File: config.mk
export PLATFORM = asap7
export DESIGN_NAME = ddr_read_arbiter
export DESIGN_NICKNAME = d
export VERILOG_FILES = /design/src/rtl/ddr_read_arbiter.sv
export SDC_FILE = /design/constraint.sdc
export NUM_CORES = 1
export LEC_CHECK = 0
export BUFFER_PORTS_ARGS = -buffer_cell BUFx3_ASAP7_75t_R
export CAP_MARGIN = 20
export CELL_PAD_IN_SITES_DETAIL_PLACEMENT = 1
export CELL_PAD_IN_SITES_GLOBAL_PLACEMENT = 2
export CORE_MARGIN = 1
export CORE_UTILIZATION = 32
export CORNER = BC
export DETAILED_ROUTE_END_ITERATION = 10
export PLACE_DENSITY = 0.89
export SETUP_SLACK_MARGIN = 40.0
export SLEW_MARGIN = 20
export SYNTH_ARGS = -nofsm -noshare
export SYNTH_HDL_FRONTEND = slang
export SYNTH_SLANG_ARGS = --single-unit
File: constraint.sdc
# times in ps, capacitances in fF
create_clock -name clk -period 250 [get_ports clk]
set_input_delay 37.5 -clock clk [delete_from_list [all_inputs] [get_ports clk]]
set_output_delay 37.5 -clock clk [all_outputs]
set_load 2 [all_outputs]
File: src/rtl/ddr_read_arbiter.sv
// ddr_read_arbiter
// Shares the DDR controller's single read port between a high-priority
// display requester (port 0) and a user/debug requester (port 1). One read
// is sequenced at a time: IDLE -> ISSUE -> WAIT -> DONE. Port 1 is forced
// through after STARVE_LIMIT back-to-back port-0 wins. A read that sees no
// data within TIMEOUT wait cycles completes with an error. Every output is
// registered, so no input reaches an output combinationally.
module ddr_read_arbiter #(
    parameter int ADDR_W       = 24,
    parameter int DATA_W       = 16,
    parameter int STARVE_LIMIT = 4,
    parameter int TIMEOUT      = 255
) (
    input  logic              clk,
    input  logic              rst,
    input  logic              req0,
    input  logic [ADDR_W-1:0] addr0,
    output logic              valid0,
    input  logic              req1,
    input  logic [ADDR_W-1:0] addr1,
    output logic              valid1,
    output logic [DATA_W-1:0] readData,
    output logic              readErr,
    output logic              ddrReadRequest,
    output logic [ADDR_W-1:0] ddrReadAddress,
    input  logic              ddrIdle,
    input  logic              ddrReadValid,
    input  logic [DATA_W-1:0] ddrReadData,
    output logic              timeoutErr
);

    localparam logic [1:0] ST_IDLE  = 2'd0;
    localparam logic [1:0] ST_ISSUE = 2'd1;
    localparam logic [1:0] ST_WAIT  = 2'd2;
    localparam logic [1:0] ST_DONE  = 2'd3;

    localparam logic [3:0] STARVE_MAX = 4'(STARVE_LIMIT);
    localparam logic [7:0] TO_MAX     = 8'(TIMEOUT);

    logic [1:0] state;
    logic       grant;        // owner of the in-flight read: 0 = port 0, 1 = port 1
    logic [3:0] starve_cnt;   // consecutive port-0 wins while port 1 was waiting
    logic [7:0] to_cnt;       // cycles spent in WAIT without data

    logic start;              // a read is launched from IDLE this cycle
    logic pick1;              // port 1 wins the launch
    logic data_hit;           // data returned during WAIT
    logic to_hit;             // wait budget exhausted without data
    logic complete;           // the in-flight read finishes this cycle

    // Arbitration and completion decisions for the current cycle
    always_comb begin
        // NOTE: every signal gets a default before any branch, so no path
        // leaves a value unassigned and no latch is inferred.
        start    = 1'b0;
        pick1    = 1'b0;
        data_hit = 1'b0;
        to_hit   = 1'b0;
        if (state == ST_IDLE && (req0 || req1) && ddrIdle) begin
            start = 1'b1;
            pick1 = req1 && (!req0 || starve_cnt == STARVE_MAX);
        end
        if (state == ST_WAIT) begin
            // Data arriving on the last permitted cycle still wins over the timeout.
            data_hit = ddrReadValid;
            to_hit   = !ddrReadValid && (to_cnt == TO_MAX);
        end
        complete = data_hit || to_hit;
    end

    // Sequencer: one read at a time through IDLE, ISSUE, WAIT, DONE
    always_ff @(posedge clk) begin
        // NOTE: registered state is written with non-blocking assignments so
        // every block samples the pre-edge values of its neighbours.
        if (rst) begin
            state <= ST_IDLE;
        end else begin
            case (state)
                ST_IDLE:  if (start) state <= ST_ISSUE;
                ST_ISSUE: state <= ST_WAIT;
                ST_WAIT:  if (complete) state <= ST_DONE;
                ST_DONE:  state <= ST_IDLE;
                default:  state <= ST_IDLE;
            endcase
        end
    end

    // Launch: latch the winner, its address, and strobe the controller once
    always_ff @(posedge clk) begin
        if (rst) begin
            grant          <= 1'b0;
            ddrReadRequest <= 1'b0;
            ddrReadAddress <= '0;
        end else begin
            ddrReadRequest <= start;
            if (start) begin
                grant          <= pick1;
                ddrReadAddress <= pick1 ? addr1 : addr0;
            end
        end
    end

    // Starvation counter: counts port-0 wins that left port 1 waiting
    always_ff @(posedge clk) begin
        if (rst) begin
            starve_cnt <= '0;
        end else if (start) begin
            if (pick1 || !req1) begin
                starve_cnt <= '0;
            end else if (starve_cnt != STARVE_MAX) begin
                starve_cnt <= starve_cnt + 4'd1;
            end
        end
    end

    // Completion timer: cleared on the strobe, advances each empty WAIT cycle
    always_ff @(posedge clk) begin
        if (rst) begin
            to_cnt <= '0;
        end else if (state == ST_ISSUE) begin
            to_cnt <= '0;
        end else if (state == ST_WAIT && !complete) begin
            to_cnt <= to_cnt + 8'd1;
        end
    end

    // Completion: capture data or error, then pulse the owner's valid in DONE
    always_ff @(posedge clk) begin
        if (rst) begin
            valid0     <= 1'b0;
            valid1     <= 1'b0;
            readData   <= '0;
            readErr    <= 1'b0;
            timeoutErr <= 1'b0;
        end else begin
            valid0 <= complete && !grant;
            valid1 <= complete && grant;
            if (data_hit) begin
                readData <= ddrReadData;
                readErr  <= 1'b0;
            end else if (to_hit) begin
                readData   <= '0;
                readErr    <= 1'b1;
                timeoutErr <= 1'b1;
            end
        end
    end

endmodule
Word-level counts from Yosys, hierarchy flattened. Index checks and enable logic that the tools add are counted.

$add $sub $neg: 2. Equality and inequality tests: 8. Mux-type cells: 12. Bitwise logic cells: 1. Reduce and logical (&&, ||, !) cells: 24.

Operators by type and width (number): $mux W16 (2); $mux W24 (1); $add A8 B1 Y8 const B (1); $eq A8 B8 Y1 const B (1); $mux W4 (2); $pmux W2 S4 (1); $logic_and A1 B1 Y1 (7); $reduce_and A2 Y1 (3); $logic_not A1 Y1 (5); $add A4 B1 Y4 const B (1); $eq A2 B2 Y1 const B (2); $eq A4 B3 Y1 const B (1); $logic_or A1 B1 Y1 (4); $mux W1 (4); $mux W2 (2); $ne A2 B2 Y1 const B (2); $ne A4 B3 Y1 const B (1); $reduce_bool A2 Y1 (2); $reduce_or A2 Y1 (2); $eq A2 B1 Y1 const B (1); $logic_not A2 Y1 (1); $not A1 Y1 (1).

Flip-flop bits (word level): 60. Output and inout bits: 45.

Longest topological paths before layout.
Depth in word-level cells: 7. Mapped depth: 6. Depth with buffers taken out: 4.

Worst setup path before layout. OpenSTA, ideal clock, no wires.

Path type: register to register. Start point: register state[1]. End point: register ddrReadAddress[10]. Data arrival time: 168.4 ps. Slack: 66.4 ps. Cell stages (with the launch flop): 7. Cell sequence: DFFHQNx1 > OA211x2 > NAND2x2 > BUFx6f > BUFx6f > OR2x2 > OA211x2.

Word-level cells in the longest chain between the ends: 5. Elaborated cells on any way between the ends: 6. Those cells by class: mux (3); reduce/logical (3).

Ends and longest elaborated chain: start, declared (RTL line 40) `logic [1:0] state;`; start signal, assigned (RTL line 76) `state <= ST_IDLE;`; start signal, assigned (RTL line 79) `ST_IDLE: if (start) state <= ST_ISSUE;`; start signal, assigned (RTL line 80) `ST_ISSUE: state <= ST_WAIT;`; $logic_not A2 Y1 (*) (RTL line 59) `if (state == ST_IDLE && (req0 || req1) && ddrIdle) begin`; $logic_and A1 B1 Y1 (*) (2 in series) (RTL line 59); $mux W1 (RTL line 59); $mux W24 (RTL line 98) `ddrReadAddress <= pick1 ? addr1 : addr0;`; end signal, assigned (RTL line 98); end, declared (RTL line 25) `output logic [ADDR_W-1:0] ddrReadAddress,`.

Every way passes the cells marked *; elsewhere a longest branch is shown, timed or not. A chain may end at the register's enable or synchronous reset.

Final worst setup path.
Start point: register state[1]. End point: register ddrReadAddress[8].

Same word-level chain as after synthesis.

==> impl_metrics.prom <==
# TYPE chip_impl_metric gauge
chip_impl_info{name="timing.rr.end",value="ddrReadAddress[8]"} 1
chip_impl_metric{name="whs_path_depth",unit=""} 3
chip_impl_info{name="rr_startpoint",value="state[1]"} 1
chip_impl_metric{name="finish.instance_area",unit="um^2"} 57.91
chip_impl_info{name="timing.critical_path.slowest_stage_cell",value="DFFHQNx1_ASAP7_75t_R"} 1
chip_impl_info{name="worst_setup_path_end_kind",value="flip-flop"} 1
chip_impl_info{name="holdCritPathClass",value="in2reg"} 1
chip_impl_metric{name="detailedRoute.firstPassIterationCount",unit=""} 3
chip_impl_metric{name="critical-path-max-stage-delay",unit="ps"} 52
chip_impl_info{name="timing.hold.worst_endpoint",value="readData[0]"} 1
chip_impl_info{name="tritoncts",value="done"} 1
chip_impl_metric{name="grt_start_max_net_pins",unit=""} 29
chip_impl_metric{name="postSynthRegisterBits",unit=""} 60
chip_impl_metric{name="syn_nets",unit=""} 420
chip_impl_metric{name="netlist_area",unit="um^2"} 44.29
chip_impl_info{name="start_kind",value="flip-flop"} 1
chip_impl_metric{name="max_slew_margin",unit=""} 0.7976
chip_impl_metric{name="setup_ws",unit="ps"} 48.97
chip_impl_metric{name="power_density",unit="nW/um^2"} 17080
chip_impl_metric{name="track_usage",unit=""} 0.07023
chip_impl_metric{name="final_layout_size_suffix_gt1_frac",unit=""} 0.4478
chip_impl_metric{name="dp_hpwl",unit="um"} 802
chip_impl_metric{name="pre_cts_ws",unit="ps"} 37.48
chip_impl_metric{name="num_vias",unit=""} 3486
chip_impl_metric{name="max_buffers_root_to_sink",unit=""} 2
chip_impl_metric{name="first_global_vias",unit=""} 3664
chip_impl_metric{name="report.final.hold_viol_count",unit=""} 0
chip_impl_metric{name="fin_worst_skew",unit="ps"} 2.532
chip_impl_metric{name="timing.reg2reg.setup_slack",unit="ps"} 49
chip_impl_metric{name="grt.overflow.total",unit=""} 0
chip_impl_metric{name="ys_types",unit=""} 28
chip_impl_info{name="crit_family",value="compound AO/OA/AOI/OAI gates"} 1
chip_impl_metric{name="cts.repair.resized",unit=""} 0
chip_impl_metric{name="die_w",unit="um"} 13.77
chip_impl_metric{name="clkSlewWorstSetupHoldPaths",unit="ps"} 16
chip_impl_metric{name="ys_warn_count",unit=""} 1
chip_impl_metric{name="grt_first_pass_wirelength",unit="um"} 1721
chip_impl_metric{name="vias_per_cell",unit=""} 6.281
chip_impl_metric{name="die_h",unit="um"} 13.77
chip_impl_metric{name="finalSetupTns",unit="ps"} 0
chip_impl_metric{name="avg_wl_per_cell",unit="um"} 1.935
chip_impl_metric{name="crit_cells",unit=""} 5
chip_impl_info{name="cp_cell_sequence",value="OA211x2 -> NAND2x2 -> BUFx3 -> OR2x2 -> OA211x2"} 1
chip_impl_metric{name="initialDrtViolationCount",unit=""} 89
chip_impl_metric{name="synth_area_per_cell",unit="um^2"} 0.1266
chip_impl_metric{name="slew_violations",unit=""} 0
chip_impl_metric{name="peakVddDrop",unit="V"} 0.005559
chip_impl_metric{name="cts_buffers",unit=""} 9
chip_impl_metric{name="overall_power_consumption",unit="mW"} 0.9893
chip_impl_metric{name="max_cap_violations",unit=""} 0
chip_impl_metric{name="syn_to_final_growth",unit="%"} 30.74
chip_impl_info{name="crit_path_frequent_cell",value="OA211x2_ASAP7_75t_R"} 1
chip_impl_metric{name="finalWirelength",unit="um"} 1074
chip_impl_metric{name="worst_slew_pin_slew",unit="ps"} 64.75
chip_impl_metric{name="cp_data_arrival_time",unit="ps"} 240
chip_impl_metric{name="io-pin-count",unit=""} 115
chip_impl_info{name="clock-root-buffer",value="BUFx4_ASAP7_75t_R"} 1
chip_impl_info{name="rsz0062_at_grt",value="false"} 1
chip_impl_metric{name="critPathMaxFanout",unit=""} 13
chip_impl_metric{name="gp_routability_congestion",unit=""} 0.5424
chip_impl_metric{name="ctsHtreeMaxLevel",unit=""} 3
chip_impl_metric{name="achievable-frequency",unit="MHz"} 4975
chip_impl_info{name="worstSetupPathType",value="reg2reg"} 1
chip_impl_metric{name="finalWorstPathRequiredPeriod",unit="ps"} 201.0
chip_impl_metric{name="layout_worst_path_cycle_share",unit=""} 0.8041
chip_impl_metric{name="standard_cell_area_after_detailed_placement",unit="um^2"} 55.19
chip_impl_metric{name="drt.antenna.violating_nets",unit=""} 0
chip_impl_metric{name="design.final.nets",unit=""} 535
chip_impl_metric{name="rr_worst_depth",unit=""} 5
chip_impl_metric{name="std_cell_rows",unit=""} 43
chip_impl_metric{name="static-leakage-power",unit="nW"} 36.92
chip_impl_metric{name="io_buffer_count",unit=""} 114
chip_impl_metric{name="n_antenna_cell",unit=""} 0
chip_impl_metric{name="yosysSeqAreaShare",unit=""} 0.3950
chip_impl_metric{name="floorplan.die_area",unit="um^2"} 189.5
chip_impl_metric{name="clk_latency",unit="ps"} 46
chip_impl_metric{name="numClockSinks",unit=""} 60
chip_impl_metric{name="sum_of_buffers_and_inverters_on_the_critical_path",unit=""} 1
chip_impl_info{name="worstHoldStart",value="ddrReadData[0]"} 1
chip_impl_metric{name="worst-endpoint-required",unit="ps"} 289
chip_impl_info{name="status",value="finished clean"} 1
chip_impl_metric{name="final-setup-viol-count",unit=""} 0
chip_impl_metric{name="fp.coreArea",unit="um^2"} 136.0
chip_impl_metric{name="netlist_instances",unit=""} 350
chip_impl_metric{name="start_util",unit=""} 0.3256
chip_impl_metric{name="drc",unit=""} 0
chip_impl_metric{name="finish.utilization",unit=""} 0.4257
routing by layer:
metal  wire (um)  GRT usage  vias to the layer above
M3           470     0.1280                      182
M1             -          -                     1426
M5            38    0.02464                        0
M4           115    0.04267                       47
M7             0          0                        -
M2           448     0.1513                     1831
M6             0          0                        0
worst reg2reg max path: stages, from the launching register on:
cell                  delay, ps
DFFHQNx1_ASAP7_75t_R         52
OA211x2_ASAP7_75t_R          45
NAND2x2_ASAP7_75t_R          27
BUFx3_ASAP7_75t_R            33
OR2x2_ASAP7_75t_R            20
OA211x2_ASAP7_75t_R          18
cells by family after synthesis:
family / Yosys count / synth area share
buffers and inverters: 83 / 0.1169
XOR/XNOR: 2 / 0.007242
AND/OR/NAND/NOR: 99 / 0.2133
flip-flops: 60 / 0.3950
AO/OA/AOI/OAI: 106 / 0.2676
what timing repair did:
action,4_1_cts,5_1_grt
setup buffers,0,5
endpoints found under the setup margin,0,17
hold buffers,0,0
hold endpoints to repair,0,0
report_power, final:
part	internal, mW	total [mW]	switching (mW)
registers	0.394	0.412	0.0186
clock network	0.235	0.374	0.138
logic	0.110	0.203	0.0929
total	0.739	0.989	0.250
placed cells by master, fill, tap and decap left out, drive strengths merged:
master	netlist	final
AND2	3	3
AND3	8	8
AND4	3	3
AND5	2	2
AO21	23	23
AOI21	43	43
AOI211	2	2
BUF	25	143
DFFHQN	60	60
INV	58	59
NAND2	19	19
NAND3	1	1
NOR2	4	4
NOR3	1	1
OA21	4	4
OA211	30	30
OA31	1	1
OAI21	3	3
OR2	25	25
OR3	3	3
OR4	27	27
OR5	3	3
XNOR2	2	2
layout make-up:
type                       count  area, um^2
multi-input combinational    207       21.62
clock buffer                  14       2.216
clock inverter                 1     0.07290
timing repair buffer         129       11.46
sequential                    60       17.50
inverter                      58       2.537
tap                           86       2.508
fill                         866       78.13
flip-flops by register name, summed over array words and instances (netlist names):
signal	cells
readErr	1
to_cnt	8
timeoutErr	1
ddrReadRequest	1
valid1	1
readData	16
starve_cnt	4
valid0	1
ddrReadAddress	24
state	2
grant	1
how the worst max path moves through the flow:
| stage | startpoint | end |
|---|---|---|
| 6_report | state[1] | ddrReadAddress[8] |
| 5_1_grt | state[1] | ddrReadAddress[18] |
| 4_1_cts | state[1] | ddrReadAddress[8] |
| 3_5_place_dp | state[1] | ddrReadAddress[8] |
| 3_3_place_gp | state[1] | ddrReadAddress[7] |
| 2_1_floorplan | state[1] | ddrReadAddress[10] |
per-stage QoR:
stage	hold WS (ps)	std cells
floorplan	35.20	350
global placement	35.52	535
detailed placement	36.70	535
CTS	5.088	550
global route	2.675	555
finish	5.937	555
cells in the mapped netlist:
cell	count	area [um^2]
AND2x2_ASAP7_75t_R	3	0.2624
AND3x1_ASAP7_75t_R	8	0.6998
AND4x1_ASAP7_75t_R	3	0.3062
AND5x1_ASAP7_75t_R	2	0.2333
AO21x1_ASAP7_75t_R	23	2.012
AOI211x1_ASAP7_75t_R	2	0.3499
AOI21x1_ASAP7_75t_R	43	5.016
BUFx12f_ASAP7_75t_R	2	0.5249
BUFx2_ASAP7_75t_R	15	1.094
BUFx3_ASAP7_75t_R	2	0.1750
BUFx4f_ASAP7_75t_R	1	0.1166
BUFx6f_ASAP7_75t_R	5	0.7290
DFFHQNx1_ASAP7_75t_R	60	17.50
INVx1_ASAP7_75t_R	58	2.537
NAND2x1_ASAP7_75t_R	18	1.575
NAND2x2_ASAP7_75t_R	1	0.1458
NAND3x1_ASAP7_75t_R	1	0.1604
NOR2x1_ASAP7_75t_R	4	0.3499
NOR3x1_ASAP7_75t_R	1	0.1604
OA211x2_ASAP7_75t_R	30	3.499
OA21x2_ASAP7_75t_R	4	0.4082
OA31x2_ASAP7_75t_R	1	0.2187
OAI21x1_ASAP7_75t_R	3	0.3499
OR2x2_ASAP7_75t_R	25	2.187
OR3x1_ASAP7_75t_R	3	0.2624
OR4x1_ASAP7_75t_R	27	2.756
OR5x1_ASAP7_75t_R	3	0.3499
XNOR2x2_ASAP7_75t_R	2	0.3208
No activity file was read; power rests on OpenSTA's default activity.
